**config.mk**
```make
export PLATFORM = ihp-sg13g2
export DESIGN_NAME = rec_time_tracker
export DESIGN_NICKNAME = d
export VERILOG_FILES = /design/src/rtl/rec_time_pkg.sv /design/src/rtl/bcd_time_counter.sv /design/src/rtl/rec_time_tracker.sv
export SDC_FILE = /design/constraint.sdc
export NUM_CORES = 1
export LEC_CHECK = 0
export ABC_AREA = 1
export BUFFER_PORTS_ARGS = -buffer_cell sg13g2_buf_4
export CORE_ASPECT_RATIO = 0.7
export CORE_MARGIN = 20
export CORE_UTILIZATION = 35
export DETAILED_ROUTE_END_ITERATION = 6
export PLACE_DENSITY = 0.56
export SYNTH_ARGS = -nofsm -noshare
export SYNTH_HDL_FRONTEND = slang
export SYNTH_SLANG_ARGS = --single-unit
export TNS_END_PERCENT = 5
```
**constraint.sdc**
```tcl
create_clock -name i_clk -period 3.85 [get_ports i_clk]
set_clock_uncertainty 0.05 [all_clocks]
set_input_delay 0.5775 -clock i_clk [delete_from_list [all_inputs] [get_ports i_clk]]
set_output_delay 0.5775 -clock i_clk [all_outputs]
set_load 0.05 [all_outputs]
```
**src/rtl/rec_time_pkg.sv**
```systemverilog
// Shared control codes, event field layout, mode/state enums for the recorder time base.
package rec_time_pkg;

  localparam logic [3:0] REC_RECORD = 4'd1;
  localparam logic [3:0] REC_PAUSE  = 4'd2;
  localparam logic [3:0] REC_STOP   = 4'd3;
  localparam logic [3:0] REC_PLAY   = 4'd4;

  localparam int EV_CODE_LO = 12;
  localparam int EV_MODE_LO = 10;
  localparam int EV_SPD_LO  = 6;

  typedef enum logic [1:0] {NORMAL, SLOW, FAST} mode_t;

  typedef enum logic [2:0] {
    ST_IDLE, ST_RECORD, ST_REC_PAUSE, ST_PLAY, ST_PLAY_PAUSE, ST_STOP
  } state_t;

  function automatic mode_t decode_mode(input logic [1:0] m);
    case (m)
      2'b10:   return FAST;
      2'b01:   return SLOW;
      default: return NORMAL;
    endcase
  endfunction

endpackage

```
**src/rtl/bcd_time_counter.sv**
```systemverilog
// BCD mm..m:ss counter with clear, load and optional saturation at all-9 minutes:59.
module bcd_time_counter #(
  parameter int MIN_DIGITS = 2
) (
  input  logic                        i_clk,
  input  logic                        i_rst,
  input  logic                        inc_sec,
  input  logic                        clr,
  input  logic                        load,
  input  logic [4*(MIN_DIGITS+2)-1:0] load_val,
  input  logic                        sat_en,
  output logic [4*(MIN_DIGITS+2)-1:0] digits,
  output logic [4*(MIN_DIGITS+2)-1:0] next_digits,
  output logic                        full
);

  localparam int W = 4*(MIN_DIGITS+2);
  localparam logic [W-1:0] MAX_VAL = {{MIN_DIGITS{4'h9}}, 8'h59};

  logic [W-1:0] nxt;
  logic         cy;
  logic         at_max;

  assign at_max = (digits == MAX_VAL);

  // Ripple the +1 second through all digits in one pass; digit 1 is tens-of-seconds (wraps at 5).
  always_comb begin
    nxt = digits;
    cy  = 1'b1;
    for (int i = 0; i < MIN_DIGITS+2; i++) begin
      if (cy) begin
        if (digits[4*i +: 4] == ((i == 1) ? 4'd5 : 4'd9)) begin
          nxt[4*i +: 4] = 4'd0;
        end else begin
          nxt[4*i +: 4] = digits[4*i +: 4] + 4'd1;
          cy            = 1'b0;
        end
      end
    end
  end

  assign next_digits = (sat_en && at_max) ? digits : nxt;

  always_ff @(posedge i_clk or posedge i_rst) begin
    if (i_rst) begin
      digits <= '0;
      full   <= 1'b0;
    end else if (clr) begin
      digits <= '0;
      full   <= 1'b0;
    end else if (load) begin
      digits <= load_val;
    end else if (inc_sec) begin
      if (sat_en && at_max) full   <= 1'b1;
      else                  digits <= nxt;
    end
  end

endmodule

```
**src/rtl/rec_time_tracker.sv**
```systemverilog
// Recorder/player time base: decodes control events, runs record and play BCD clocks
// with fractional-remainder second ticks and fast/slow play rates.
module rec_time_tracker
  import rec_time_pkg::*;
#(
  parameter int CLK_FREQ   = 50000000,
  parameter int MIN_DIGITS = 2,
  parameter int MAX_SPEED  = 8
) (
  input  logic                        i_clk,
  input  logic                        i_rst,
  input  logic [15:0]                 i_input_event,
  output logic [4*(MIN_DIGITS+2)-1:0] o_record_time,
  output logic [4*(MIN_DIGITS+2)-1:0] o_play_time,
  output logic [2:0]                  o_state,
  output logic                        o_rec_full,
  output logic                        o_play_done
);

  localparam int W     = 4*(MIN_DIGITS+2);
  localparam int SUB_W = $clog2(CLK_FREQ+MAX_SPEED);

  state_t           state, nstate;
  logic [SUB_W-1:0] sub, inc, sum;
  logic [3:0]       div, code, spd;
  mode_t            mode;
  logic             spd_ok, div_hit, ev_hit, rec_clr, play_clr;
  logic             rec_run, play_run, tick, play_end;
  logic [W-1:0]     play_nxt, rec_nxt;
  logic             play_full;

  assign code    = i_input_event[EV_CODE_LO +: 4];
  assign mode    = decode_mode(i_input_event[EV_MODE_LO +: 2]);
  assign spd     = i_input_event[EV_SPD_LO +: 4];
  assign spd_ok  = (spd >= 4'd2) && (spd <= 4'(MAX_SPEED));
  assign div_hit = (div >= spd - 4'd1);

  always_comb begin
    nstate   = state;
    ev_hit   = 1'b0;
    rec_clr  = 1'b0;
    play_clr = 1'b0;
    case (code)
      REC_RECORD:
        if (state == ST_IDLE || state == ST_STOP) begin
          nstate = ST_RECORD; ev_hit = 1'b1; rec_clr = 1'b1;
        end else if (state == ST_REC_PAUSE) begin
          nstate = ST_RECORD; ev_hit = 1'b1;
        end
      REC_PAUSE:
        if (state == ST_RECORD) begin
          nstate = ST_REC_PAUSE; ev_hit = 1'b1;
        end else if (state == ST_PLAY) begin
          nstate = ST_PLAY_PAUSE; ev_hit = 1'b1;
        end
      REC_PLAY:
        if ((state == ST_IDLE || state == ST_STOP) && o_record_time != '0) begin
          nstate = ST_PLAY; ev_hit = 1'b1; play_clr = 1'b1;
        end else if (state == ST_PLAY_PAUSE) begin
          nstate = ST_PLAY; ev_hit = 1'b1;
        end
      REC_STOP:
        if (state != ST_IDLE) begin
          nstate = ST_STOP; ev_hit = 1'b1; play_clr = 1'b1;
        end
      default: ;
    endcase
  end

  // An accepted event pre-empts counting for that cycle.
  assign rec_run  = (state == ST_RECORD) && !ev_hit;
  assign play_run = (state == ST_PLAY) && !ev_hit;

  always_comb begin
    inc = '0;
    if (rec_run) begin
      inc = SUB_W'(1);
    end else if (play_run) begin
      case (mode)
        FAST:    inc = spd_ok ? SUB_W'(spd) : SUB_W'(1);
        SLOW:    inc = (!spd_ok || div_hit) ? SUB_W'(1) : '0;
        default: inc = SUB_W'(1);
      endcase
    end
  end

  assign sum      = sub + inc;
  assign tick     = (rec_run || play_run) && (sum >= SUB_W'(CLK_FREQ));
  assign play_end = play_run && tick && ((play_nxt >= o_record_time) || play_full);

  always_ff @(posedge i_clk or posedge i_rst) begin
    if (i_rst) begin
      state       <= ST_IDLE;
      sub         <= '0;
      div         <= '0;
      o_play_done <= 1'b0;
    end else begin
      state       <= play_end ? ST_STOP : nstate;
      o_play_done <= play_end;
      if (rec_clr || play_clr) begin
        sub <= '0;
        div <= '0;
      end else begin
        if (rec_run || play_run) sub <= tick ? sum - SUB_W'(CLK_FREQ) : sum;
        if (play_run && mode == SLOW && spd_ok) div <= div_hit ? 4'd0 : div + 4'd1;
      end
    end
  end

  assign o_state = state;

  bcd_time_counter #(.MIN_DIGITS(MIN_DIGITS)) u_rec (
    .i_clk       (i_clk),
    .i_rst       (i_rst),
    .inc_sec     (rec_run && tick),
    .clr         (rec_clr),
    .load        (1'b0),
    .load_val    ('0),
    .sat_en      (1'b1),
    .digits      (o_record_time),
    .next_digits (rec_nxt),
    .full        (o_rec_full)
  );

  // Play end loads the record time so the display lands exactly on it.
  bcd_time_counter #(.MIN_DIGITS(MIN_DIGITS)) u_play (
    .i_clk       (i_clk),
    .i_rst       (i_rst),
    .inc_sec     (play_run && tick),
    .clr         (play_clr),
    .load        (play_end),
    .load_val    (o_record_time),
    .sat_en      (1'b1),
    .digits      (o_play_time),
    .next_digits (play_nxt),
    .full        (play_full)
  );

  logic unused_rec_nxt;
  assign unused_rec_nxt = ^rec_nxt;

endmodule

```
# Word level (Yosys, flattened, before mapping)
# Cells that the tools add are included.
# W data, S select, Z words.
# word_totals
elab_cells,166
reg_bits,68
out_inout_bits,37
# classes
eq_ne,29
mux,71
n_addsub,12
n_reduce_logical,38
magnitude_cmp,5
# ops
operator,n
$mux W16,7
$mux W4,20
$mux W26,3
$add A4 B1 Y4 const B,9
$eq A16 B16 Y1 const B,2
$mux W1,28
$add A26 B26 Y26,1
$ge A26 B26 Y1 const B,1
$sub A26 B26 Y26 const B,1
$eq A4 B4 Y1 const B,6
$mux W3,8
$reduce_bool A2 Y1,9
$ge A16 B16 Y1,1
$reduce_bool A16 Y1,1
$eq A4 B3 Y1 const B,3
$ne A4 B4 Y1 const B,3
$pmux W3 S4,1
$reduce_and A3 Y1,4
$logic_and A1 B1 Y1,10
$eq A4 B2 Y1 const B,2
$pmux W4 S2,1
$eq A3 B2 Y1 const B,2
$eq A3 B3 Y1 const B,2
$reduce_bool A3 Y1,2
other kinds (19),28

# Longest topological paths before layout
# Gate-level depths: netlist of the first run.
# logic_depth
word_depth,16
ltp_mapped,43
depth_no_buf,42

# By module
# Synthesis of the first run repeated with hierarchy kept, for this count alone.
# hier_totals
cells_unflattened,737
hier_area_um2,8996.3
# by_module_without_submodules
mod,seq_area_each_um2,n_inst,cells_each,area_per_inst_um2
rec_time_tracker,1665.6,1,419,4914.9
bcd_time_counter,832.8,2,159,2040.7

# Least setup slack after synthesis of the first run
# No wires, ideal clock.
# synth_timing
kind,in2reg
startpoint,input i_input_event[14]
endpoint,register u_rec.digits[10]
required_time_ns,3.672
arrival_ns,3.397
path_stages,30
n_path_buf,1
slack_ns,0.274
setup_time_ns,0.128
cell_sequence,nor2_2 > nand2_1 > nor2_1 > nor2_1 > nand4_1 > nor3_2 > xor2_1 > nand2_1 > nand2_2 > nand2_2 > nand2_2 > nand2_2 > nand2_2 > nand4_1 > nor3_2 > nand4_1 > nor3_2 > nand2_1 > nor2_1 > nand2_1 > xnor2_1 > nand2_2 > nor2_2 > nor2b_1 > nor3_2 > nand3_1 > nand2_2 > buf_8 > nand2_2 > o21ai_1
# synth_via
elab_chain_len,12
elab_cells_between_ends,21
cone_classes,add/sub (1); order compare (1); eq/ne (5); mux (5); reduce/logical (9)
# synth_lines
item,line,text
"start, declared",rec_time_tracker.sv:12,"input logic [15:0] i_input_event,"
$eq A4 B2 Y1 (tied with other cells),rec_time_tracker.sv:43,case (code)
$pmux W1 S4,rec_time_tracker.sv:43,
$logic_not A1 Y1,"rec_time_tracker.sv:71, rec_time_tracker.sv:72",
$logic_and A1 B1 Y1,rec_time_tracker.sv:72,assign play_run = (state == ST_PLAY) && !ev_hit;
$mux W4,rec_time_tracker.sv:78,end else if (play_run) begin
$mux W4,rec_time_tracker.sv:76,if (rec_run) begin
$add A26 B26 Y26,rec_time_tracker.sv:87,assign sum = sub + inc;
$ge A26 B26 Y1,rec_time_tracker.sv:88,assign tick = (rec_run || play_run) && (sum >= SUB_W'(CLK_FREQ));
$logic_and A1 B1 Y1,rec_time_tracker.sv:88,
$logic_and A1 B1 Y1,rec_time_tracker.sv:115,".inc_sec (rec_run && tick),"
$reduce_bool A2 Y1 (no source line),n/a,
$reduce_and A3 Y1 (no source line),n/a,
"end signal, assigned",bcd_time_counter.sv:52,digits <= load_val;
"end signal, assigned",bcd_time_counter.sv:55,else digits <= nxt;
"end, declared",bcd_time_counter.sv:12,"output logic [4*(MIN_DIGITS+2)-1:0] digits,"
# Several ways; a longest one is shown, not always the timed one.
# A chain may end at the register's enable or synchronous reset.

# Worst setup path after layout of the first run
# layout_timing
startpoint,input i_input_event[12]
endpoint,register sub[9]
# layout_via
elab_chain_len,12
elab_cells_between_ends,22
cone_classes,add/sub (2); order compare (1); eq/ne (4); mux (8); reduce/logical (7)
# layout_lines
item,line,text
$eq A4 B2 Y1 (tied with other cells),rec_time_tracker.sv:43,
$pmux W1 S4,rec_time_tracker.sv:43,
$logic_not A1 Y1,"rec_time_tracker.sv:71, rec_time_tracker.sv:72",
$logic_and A1 B1 Y1,rec_time_tracker.sv:72,
$mux W4,rec_time_tracker.sv:78,
$mux W4,rec_time_tracker.sv:76,
$add A26 B26 Y26,rec_time_tracker.sv:87,
$ge A26 B26 Y1,rec_time_tracker.sv:88,
$logic_and A1 B1 Y1,rec_time_tracker.sv:88,
$mux W26 (2 in a row),rec_time_tracker.sv:104,if (rec_run || play_run) sub <= tick ? sum - SUB_W'(CLK_FREQ) : sum;
$mux W26,rec_time_tracker.sv:100,if (rec_clr || play_clr) begin
"end signal, assigned",rec_time_tracker.sv:104,
"end, declared",rec_time_tracker.sv:24,"logic [SUB_W-1:0] sub, inc, sum;"
# Several ways; a longest one is shown, not always the timed one. The select of a mux whose other input is x is not followed.

==> metrics.md, run 1 <==
| Metric | Value |
|---|---|
| Outcome | complete, but fails checks |
| Failing checks | max-fanout violations |
| Layout Nets | 867 |
| Die Ht | 170.1 um |
| Initial DRC Count | 207 |
| Largest net degree at the start of global routing | 17 |
| Cell Rows | 33 |
| WL/cell | 22.72 um |
| Seq. cell area | 0.003346 mm^2 |
| Post-route antenna net violation count | 0 |
| H-tree lvl count | 4 |
| Arrival time at the worst endpoint | 3.86 ns |
| Antenna violations before repair | 0 |
| Multi-input gate area | 0.004465 mm^2 |
| Number of global-route vias before repair | 4935 |
| Layout Area Growth over Synthesis | 29.74% |
| Syn_nets | 682 |
| CTS buffer count | 17 |
| IO Port Bufs | 48 |
| Hold depth | 2 |
| Die width | 225.8 um |
| Synth Register Bits | 68 |
| Distinct cells, synth | 30 |
| Post-synthesis sequential area ratio | 0.3939 |
| Final hold viol count | 0 |
| Hold Crit Class | flop to flop |
| CP peak stage delay | 0.16 ns |
| Final cell area excluding filler cells | 0.01097 mm^2 |
| CP Capture Type | flop |
| Worst path slowest cell | xor2_1 |
| IO Count | 55 |
| GPL Wtd Cong | 0.5025 |
| Core region area | 0.02311 mm^2 |
| Slew Limit Fails | 0 |
| Post-route DRC | 0 |
| Crit Path Class | input pin to flop |
| Overflow after GRT | 0 |
| Clock-pin slew on the worst setup and hold paths | 0.03 ns |
| Vias per inst | 5.662 |
| Syn Inst Count | 664 |
| Slack of the worst reg-to-reg path | 0.13 ns |
| Total track usage | 0.06596 |
| Fillers | 1446 |
| Max VDD drop | 9.190 mV |
| N_diodes | 0 |
| Worst EP required | 3.96 ns |
| Synthesized area | 0.008457 mm^2 |
| Setup_tns | 0 ns |
| Via count | 4864 |
| Critical path startpoint category | input pin |
| RSZ-0062 raised after global routing | yes |
| Sink Count | 68 |
| Avg Cell Area, Syn | 12.74 um^2 |
| First-pass GRT wire length | 29620 um |
| Tmin final | 3.743 ns |
| Fin crit share | 0.9723 |
| Share of layout cells above drive strength 1 | 0.1711 |
| Pins over their fanout limit | 1 |
| CTS root buffer | buf_8 |
| Leak | 815.5 nW |
| Worst hold endpoint | sub[0] |
| DP Area | 0.009642 mm^2 |
| Starting Density | 0.3659 |
| Worst setup margin | 0.1068 ns |
| Hold WS | 0.2374 ns |
| Well Taps | 0 |
| F_max | 0.2672 GHz |
| Top_reg_cell synth | dfrbpq_1 |
| Die area | 0.03840 mm^2 |
| Crit path max fanout | 4 |
| Worst Reg-to-Reg Cells | 43 |
| R2r endpoint | sub[9] |
| Final core utilization | 0.4747 |
| PD cells | 233.0 mW/mm^2 |
| Drt first pass iters | 4 |
| Slew HR | 0.8693 |
| Worst r2r src | u_rec.digits[3] |
| Most common cell after layout, fill and taps aside | buf_1 |
| YS warnings | 1 |
| TritonCTS clock tree | done |
| Finish-stage setup viols | 0 |
| Post-Route WL | 19510 um |
| Min-Delay Startpoint | sub[0] |
| Clock Path Buffers | 2 |
| Worst skew pair latency | 0.30 ns |
| Max cap viols | 0 |
| Place WS | -0.08246 ns |
| Commonest cells after routing, fill and taps aside | buf_1 (120), nand2_1 (107), inv_1 (107), nor2_1 (71), o21ai_1 (64) |
| Detailed Place HPWL | 14940 um |
| CP dominant cell by count | buf_1 |
| Worst-Margin Slew | 0.3278 ns |
[metrics by stage]
step                power, mW  instances
floorplan               1.475        664
global placement        1.628        782
detailed placement      1.642        782
CTS                     2.543        811
global route            2.648        859
finish                  2.556        859
[where the power goes]
| group | internal [mW] | switching, mW |
|---|---|---|
| sequential | 1.08 | 0.0476 |
| clock | 0.630 | 0.265 |
| combinational | 0.193 | 0.342 |
| total | 1.90 | 0.655 |
[sequential cells by signal (all words and copies together) (netlist names)]
signal,cells
div,4
o_play_done,1
o_state,3
sub,26
u_play.digits,16
u_play.full,1
u_rec.digits,16
u_rec.full,1
[cells in the mapped netlist (all sizes together), types with 3 or more instances]
library cell / instances / area share
nand2: 132 / 0.12
xnor2: 26 / 0.045
and2: 3 / 0.0032
nand2b: 16 / 0.017
nor2: 91 / 0.082
nor3: 24 / 0.030
a22oi: 6 / 0.0077
nand3: 30 / 0.032
nand4: 14 / 0.018
xor2: 8 / 0.014
nor2b: 8 / 0.0090
nor4: 9 / 0.012
buf: 18 / 0.025
nand3b: 6 / 0.0090
a21oi: 37 / 0.040
dfrbpq: 68 / 0.39
inv: 98 / 0.064
o21ai: 64 / 0.069
[per-layer routing]
layer   GRT usage  routed length (um)  part of all wire
Metal2     0.1349                9064              0.46
Metal3     0.1288               10040              0.51
Metal4          0                 407             0.021
Metal5          0                   0                 0
[timing repair]
action                                  in CTS  in global routing
setup buffers                                0                 48
endpoints found under the setup margin       0                 55
gates resized for setup                      0                 41
hold buffers                                 0                  0
[critical path: cells and delay by family]
kind	cells	cell delay (ns)
AOI/OAI and AO/OA	1	0.07
and+or+nand+nor	16	1.18
buffers and inverters	24	1.71
xor gates and xnor gates	2	0.31
[cells by family (layout without fill, tap and decap cells)]
group / count (synthesis) / after routing / share of synthesized area
muxes: 1 / 1 / 0.002146
xor gates and xnor gates: 34 / 34 / 0.05836
and+or+nand+nor: 335 / 335 / 0.3358
AOI/OAI and AO/OA: 110 / 110 / 0.1210
DFF: 68 / 68 / 0.3939
buffers and inverters: 116 / 311 / 0.08882
[how the worst max path moves through the flow]
stage	slack [ns]	start	endpoint	depth (start not counted)
5_1_grt	-0.12	o_state[0]	sub[9]	44
3_5_place_dp	-0.08	i_input_event[14]	u_play.digits[15]	38
3_3_place_gp	-0.04	i_input_event[14]	o_state[2]	30
2_1_floorplan	0.27	i_input_event[14]	u_rec.digits[10]	30
6_report	0.11	i_input_event[12]	sub[9]	43
4_1_cts	0.20	u_rec.digits[5]	o_state[1]	36
[cell type report]
type                       instances  share of cell area
sequential                        68              0.3049
clock inverter                    12            0.005953
timing repair buffer             184              0.1647
multi-input combinational        480              0.4070
clock buffer                      17             0.06830
inverter                          98             0.04912
Note: power is estimated with default switching activity, not from simulation.
==> inputs of run 2 (changes only) <==
Settings changed: RECOVER_POWER set to 50.
==> metrics.md, run 2 (synthesized netlist as in run 1, its figures left out) <==
| Metric | Value |
|---|---|
| CP Capture Type | flop |
| IO Count | 55 (unchanged) |
| Hold_buf cts | 0 (unchanged) |
| Critical path's top delay family | buffers and inverters |
| IO Port Bufs | 48 (unchanged) |
| Flop pwr share | 0.443 (+0.003) |
| Initial DRC Count | 218 (+5.3%) |
| Worst path slowest cell | xor2_1 |
| Fillers | 1465 (+1.3%) |
| F_max | 0.2670 GHz (about the same) |
| Top flop regs | sub: 26 flops, u_play.digits: 16 flops, u_rec.digits: 16 flops |
| Largest register FFs | 26 (unchanged) |
| Drt first pass iters | 4 (unchanged) |
| Finish-stage setup viols | 0 (unchanged) |
| Fin crit share | 0.9729 (about the same) |
| N_diodes | 0 (unchanged) |
| Placed insts | 782 (unchanged) |
| Post-route DRC | 0 (unchanged) |
| Starting Density | 0.3659 (unchanged) |
| Worst-Margin Slew | 0.3278 ns (+0.000005007 ns) |
| Failing checks | max-fanout violations |
| Sink Count | 68 (unchanged) |
| Final instance count without filler cells | 859 (unchanged) |
| Outcome | complete, but fails checks |
| Clock-pin slew on the worst setup and hold paths | 0.03 ns (about the same) |
| Overflow after GRT | 0 (unchanged) |
| Multi-input gate area | 0.004465 mm^2 (unchanged) |
| Final hold viol count | 0 (unchanged) |
| Metal4 WL post-DR | 359 um (-12%) |
| Total track usage | 0.06596 (unchanged) |
| CTS root buffer | buf_8 |
| Layout Area Growth over Synthesis | 27.68% |
| WL Metal2 | 9095 um (+0.34%) |
| Hold Crit Class | flop to flop |
| Switching part of the total | 0.2574 (+0.001268) |
| GPL Wtd Cong | 0.5025 (unchanged) |
| Pint | 1.881 mW (-1.0%) |
| H-tree lvl count | 4 (unchanged) |
| WL/cell | 22.66 um (-0.23%) |
| RSZ-0062 raised after global routing | yes |
| Most common cell after layout, fill and taps aside | buf_1 |
| CP dominant cell by count | buf_1 |
| Worst skew pair latency | 0.30 ns (about the same) |
| Die width | 225.8 um (unchanged) |
| Largest net degree at the start of global routing | 17 (unchanged) |
| Clock Path Buffers | 2 (unchanged) |
| Clock network power share | 0.353 (+0.003) |
| Tmin final | 3.746 ns (+0.002523 ns) |
| Pins over their fanout limit | 1 (unchanged) |
| Crit path max fanout | 4 (unchanged) |
| Seq. cell area | 0.003346 mm^2 (unchanged) |
| Cell Rows | 33 (unchanged) |
| Post-Route WL | 19470 um (-0.23%) |
| Logic gate share of total power | 0.203 (-0.006) |
| Max cap viols | 0 (unchanged) |
| Layout Nets | 867 (unchanged) |
| Overall Power | 2.534 mW (-0.88%) |
| Metal3 Routed Length | 10010 um (-0.34%) |
| Core region area | 0.02311 mm^2 (unchanged) |
| Max VDD drop | 3.829 mV (-58%) |
| CTS buffer count | 17 (unchanged) |
| Vias per inst | 5.668 (+0.10%) |
| Die area | 0.03840 mm^2 (unchanged) |
| Worst EP required | 3.96 ns (about the same) |
| Crit Path Class | input pin to flop |
| First-pass GRT wire length | 29620 um (unchanged) |
| Commonest cells after routing, fill and taps aside | buf_1 (144), nand2_1 (107), inv_1 (107), nor2_1 (71), o21ai_1 (64) |
| Well Taps | 0 (unchanged) |
| Via count | 4869 (+0.10%) |
| Psw | 652.1 uW (-0.39%) |
| Post-route antenna net violation count | 0 (unchanged) |
| PD cells | 234.7 mW/mm^2 (+0.72%) |
| Critical path startpoint category | input pin |
| Hold WS | 0.2425 ns (+0.005036 ns) |
| Slew HR | 0.8693 (about the same) |
| Buf/Inv on CP | 24 (unchanged) |
| Share of layout cells above drive strength 1 | 0.1420 (-0.02910) |
| Slew Limit Fails | 0 (unchanged) |
| Antenna violations before repair | 0 (unchanged) |
| Largest Register | sub |
| Number of global-route vias before repair | 4935 (unchanged) |
| TritonCTS clock tree | done |
| Detailed Place HPWL | 14940 um (unchanged) |
| CP peak stage delay | 0.17 ns (about the same) |
| Die Ht | 170.1 um (unchanged) |
| Arrival time at the worst endpoint | 3.86 ns (about the same) |
| Leak | 819.4 nW (+0.47%) |
[run 2: worst min-delay path, delay by kind of cell, from the launching register on]
| family | cells | cell delay, ns |
|---|---|---|
| AO/OA/AOI/OAI | 1 | 0.05 |
| AND/OR/NAND/NOR | 1 | 0.04 |
| flip-flops | 1 | 0.17 |
[run 2: path summary, 6_finish.rpt]
kind	startpoint	depth (start not counted)	endpoint	slack (ns)
max	i_input_event[12]	43	sub[9]	0.10
min	sub[0]	2	sub[0]	0.24
max reg2reg	u_rec.digits[3]	43	sub[9]	0.13
min reg2reg	sub[0]	2	sub[0]	0.24
max in group asynchronous	i_rst	5	sub[22]	2.28
min in group asynchronous	i_rst	2	o_state[0]	0.69
[run 2: through the flow]
stage               setup TNS, ns  area [um^2]  setup WS, ns    util
floorplan                       0         8457        0.2743       -
global placement          -0.5886         9642      -0.04333  0.4172
detailed placement         -1.420         9642      -0.08246  0.4172
CTS                             0        10460        0.2009  0.4524
global route               -3.634        10800       -0.1192  0.4672
finish                          0        10800        0.1043  0.4672
[run 2: area by class of cell]
type | instances | area share
sequential | 68 | 0.3099
clock buffer | 17 | 0.06940
clock inverter | 12 | 0.006049
timing repair buffer | 184 | 0.1512
multi-input combinational | 480 | 0.4135
inverter | 98 | 0.04991
[run 2: timing repair]
item	CTS	global route
setup endpoints to repair	0	55
gates resized for setup	0	41
setup buffers	0	48
[run 2: power groups by stage]
stage / Combinational [mW] / Sequential, mW / Clock, mW
after floorplan: 0.280 / 1.19 / 0
after global placement: 0.498 / 1.13 / 0
after detailed placement: 0.509 / 1.13 / 0
after CTS: 0.512 / 1.12 / 0.907
after global routing: 0.567 / 1.13 / 0.927
final: 0.515 / 1.12 / 0.895
[run 2: routing by layer]
layer,GRT usage,vias to the layer above,part of all wire
Metal2,0.1349,2199,0.47
Metal1,-,2577,-
Metal3,0.1288,91,0.51
Metal4,0,2,0.018
Metal5,0,-,0.00031
==> inputs of run 3 (changes only) <==
Settings changed: ABC_AREA 1 to not set, PLACE_DENSITY 0.56 to 0.55.
==> metrics.md, run 3 <==
| Metric | Value |
|---|---|
| PostCTS Resize Cnt | 0 (unchanged) |
| CTS root buffer | buf_8 |
| Crit Path Class | input pin to flop |
| Antenna violations before repair | 0 (unchanged) |
| Slew Limit Fails | 0 (unchanged) |
| Starting Density | 0.3592 (-0.006705) |
| Share of layout cells above drive strength 1 | 0.06329 (-0.07873) |
| First-pass GRT wire length | 37910 um (+28%) |
| YS warnings | 1 (unchanged) |
| Worst path slowest cell | a221oi_1 |
| Worst-Margin Slew | 0.5428 ns (+0.2151 ns) |
| Total track usage | 0.06984 (+0.003881) |
| Crit. Startpoint | i_input_event[10] |
| WL Metal2 | 10530 um (+16%) |
| Tmin final | 2.978 ns (-0.7675 ns) |
| PD cells | 226.2 mW/mm^2 (-3.6%) |
| Metal3 Routed Length | 13040 um (+30%) |
| CP peak stage delay | 0.37 ns (+0.20 ns) |
| Worst skew pair latency | 0.29 ns (about the same) |
| Max VDD drop | 3.300 mV (-14%) |
| Crit path max fanout | 7 (+3) |
| Post-synthesis sequential area ratio | 0.3078 (-0.08611) |
| Finish-stage setup viols | 0 (unchanged) |
| Sink Count | 68 (unchanged) |
| Synth Register Bits | 68 (unchanged) |
| H-tree lvl count | 4 (unchanged) |
| Post-Route WL | 24050 um (+24%) |
| Max cap viols | 0 (unchanged) |
| Clock Path Buffers | 2 (unchanged) |
| Failing checks | max-fanout violations |
| Initial DRC Count | 261 (+20%) |
| CP dominant cell by count | o21ai_1 |
| WL/cell | 27.67 um (+22%) |
| Core region area | 0.03013 mm^2 (+30%) |
| RSZ-0062 raised after global routing | no |
| Worst r2r src | u_play.digits[3] |
| Layout Area Growth over Synthesis | 8.516% |
| Place WS | 0.6213 ns (+0.7037 ns) |
| Die width | 250.2 um (+11%) |
| N_diodes | 0 (unchanged) |
| Final cell area excluding filler cells | 0.01174 mm^2 (+8.8%) |
| Synthesized area | 0.01082 mm^2 (+28%) |
| Top_reg_cell synth | dfrbpq_1 |
| Worst Reg-to-Reg Cells | 13 (-70%) |
| Number of global-route vias before repair | 5995 (+21%) |
| Worst setup margin | 0.8718 ns (+0.7675 ns) |
| Clock-pin slew on the worst setup and hold paths | 0.03 ns (about the same) |
| Synth top area share | 0.3078 (-0.08611) |
| IO Count | 55 (unchanged) |
| Setup_tns | 0 ns (unchanged) |
| Syn_nets | 836 (+23%) |
| Cell Rows | 38 (+15%) |
| Avg Cell Area, Syn | 13.23 um^2 (+3.9%) |
| F_max | 0.3358 GHz (+26%) |
| Slack of the worst reg-to-reg path | 0.90 ns (+0.77 ns) |
| CTS buffer count | 17 (unchanged) |
| Worst EP required | 3.98 ns (+0.02 ns) |
| CP Capture Type | flop |
| Die Ht | 187.1 um (+10%) |
| DP Area | 0.01112 mm^2 (+15%) |
| Largest register FFs | 26 (unchanged) |
| TritonCTS clock tree | done |
| Placed insts | 840 (+7.4%) |
| Commonest cells after routing, fill and taps aside | o21ai_1 (84), buf_1 (76), nor2_1 (69), inv_1 (69), dfrbpq_1 (68) |
| Drt first pass iters | 4 (unchanged) |
| Detailed Place HPWL | 18710 um (+25%) |
| Die area | 0.04681 mm^2 (+22%) |
| Hold WS | 0.2346 ns (-0.007837 ns) |
| Final hold viol count | 0 (unchanged) |
| Most common cell in the netlist | o21ai_1 |
| Vias per inst | 6.608 (+17%) |
| Layout Nets | 877 (+1.2%) |
| IO Port Bufs | 48 (unchanged) |
| Worst hold endpoint | div[3] |
| Pins over their fanout limit | 1 (unchanged) |
| Critical Path, Cell by Cell | buf_4 > nand3b_1 > or4_1 > a221oi_1 > o21ai_1 > o21ai_1 > o21ai_1 > nand3b_1 > a21o_1 > a221oi_1 > buf_1 > nand2_1 > mux2_1 |
| Largest net degree at the start of global routing | 17 (unchanged) |
| Well Taps | 0 (unchanged) |
| Critical path's top delay family | compound AO/OA/AOI/OAI gates |
| GPL Wtd Cong | 0.4911 (-2.3%) |
| Min-Delay Startpoint | div[3] |
| Post-route antenna net violation count | 0 (unchanged) |
| Synth area leaders | dfrbpq_1 (31%), mux2_1 (7.2%), o21ai_1 (7.0%), nor2_1 (4.6%), nand2_1 (4.4%) |
| Leak | 1193 nW (+46%) |
| Hold depth | 1 (-1) |
| Metal4 WL post-DR | 454 um (+26%) |
| Largest area contributor in the netlist | dfrbpq_1 |
| Overflow after GRT | 0 (unchanged) |
| Top flop regs | sub: 26 flops, u_play.digits: 16 flops, u_rec.digits: 16 flops |
| Final instance count without filler cells | 869 (+1.2%) |
| Postcts setup bufs | 0 (unchanged) |
| Hold_buf cts | 0 (unchanged) |
| Via count | 5742 (+18%) |
| Fin crit share | 0.7736 (-0.1993) |
| Syn Inst Count | 818 (+23%) |
| Hold Crit Class | flop to flop |
| Commonest cells post-synth | o21ai_1 (84), nor2_1 (69), dfrbpq_1 (68) |
| Outcome | complete, but fails checks |
| Most common cell after layout, fill and taps aside | o21ai_1 |
| Critical path startpoint category | input pin |
| Arrival time at the worst endpoint | 3.11 ns (-0.75 ns) |
| Largest Register | sub |
| Buf/Inv on CP | 2 (-92%) |
| Slew HR | 0.7835 (-0.08577) |
| Post-route DRC | 0 (unchanged) |
| R2r endpoint | u_play.digits[3] |
| Distinct cells, synth | 35 (+17%) |
[run 3: worst reg2reg max path, stage delays in order, from the launching register on]
cell and delay, ns:
dfrbpq_1 0.23, nand3b_1 0.32, or4_1 0.35, o21ai_1 0.13, o21ai_1 0.14, a221oi_1 0.24
o21ai_1 0.13, nor4_1 0.23, nor3_2 0.09, buf_1 0.14, nor2_2 0.17, buf_1 0.26
mux2_1 0.22, a21o_1 0.12
[run 3: cell families after synthesis]
group | Yosys count | share of synthesized area
compound gates | 183 | 0.1772
xor+xnor | 18 | 0.02414
buf+inv | 133 | 0.09925
flops | 68 | 0.3078
mux | 43 | 0.07209
simple gates | 373 | 0.3195
[run 3: worst max-delay path by stage]
stage / depth (start not counted) / slack, ns / endpoint
6_report: 13 / 0.87 / u_rec.digits[0]
5_1_grt: 12 / 0.62 / o_state[0]
4_1_cts: 13 / 0.91 / u_rec.digits[5]
3_5_place_dp: 13 / 0.62 / u_rec.digits[5]
3_3_place_gp: 12 / 0.61 / u_play.digits[9]
2_1_floorplan: 16 / 1.18 / u_rec.digits[8]
[run 3: area by class of cell]
class,count,area (um^2)
Sequential cell,68,3331
Inverter,57,310.3
Multi-Input combinational cell,617,6418
Fill cell,1970,18390
Clock inverter,12,65.32
Timing Repair Buffer,98,870.9
Clock buffer,17,749.3
[run 3: per-stage QoR]
stage	utilization	power (mW)
2_1_floorplan	-	1.602
3_3_place_gp	0.3690	1.779
3_5_place_dp	0.3690	1.777
4_1_cts	0.3961	2.701
5_1_grt	0.3898	2.773
6_report	0.3898	2.657
[run 3: routing by layer]
layer / part of all wire / GRT usage / vias to the layer above
Metal4: 0.019 / 0 / 2
Metal3: 0.54 / 0.1352 / 69
Metal1: - / - / 3002
Metal2: 0.44 / 0.1443 / 2669
Metal5: 0.0012 / 0 / -
[run 3: power breakdown]
part / internal (mW) / total (mW) / switching (mW)
sequential: 1.08 / 1.18 / 0.0953
combinational: 0.195 / 0.568 / 0.373
clock: 0.630 / 0.912 / 0.280
total: 1.91 / 2.66 / 0.749
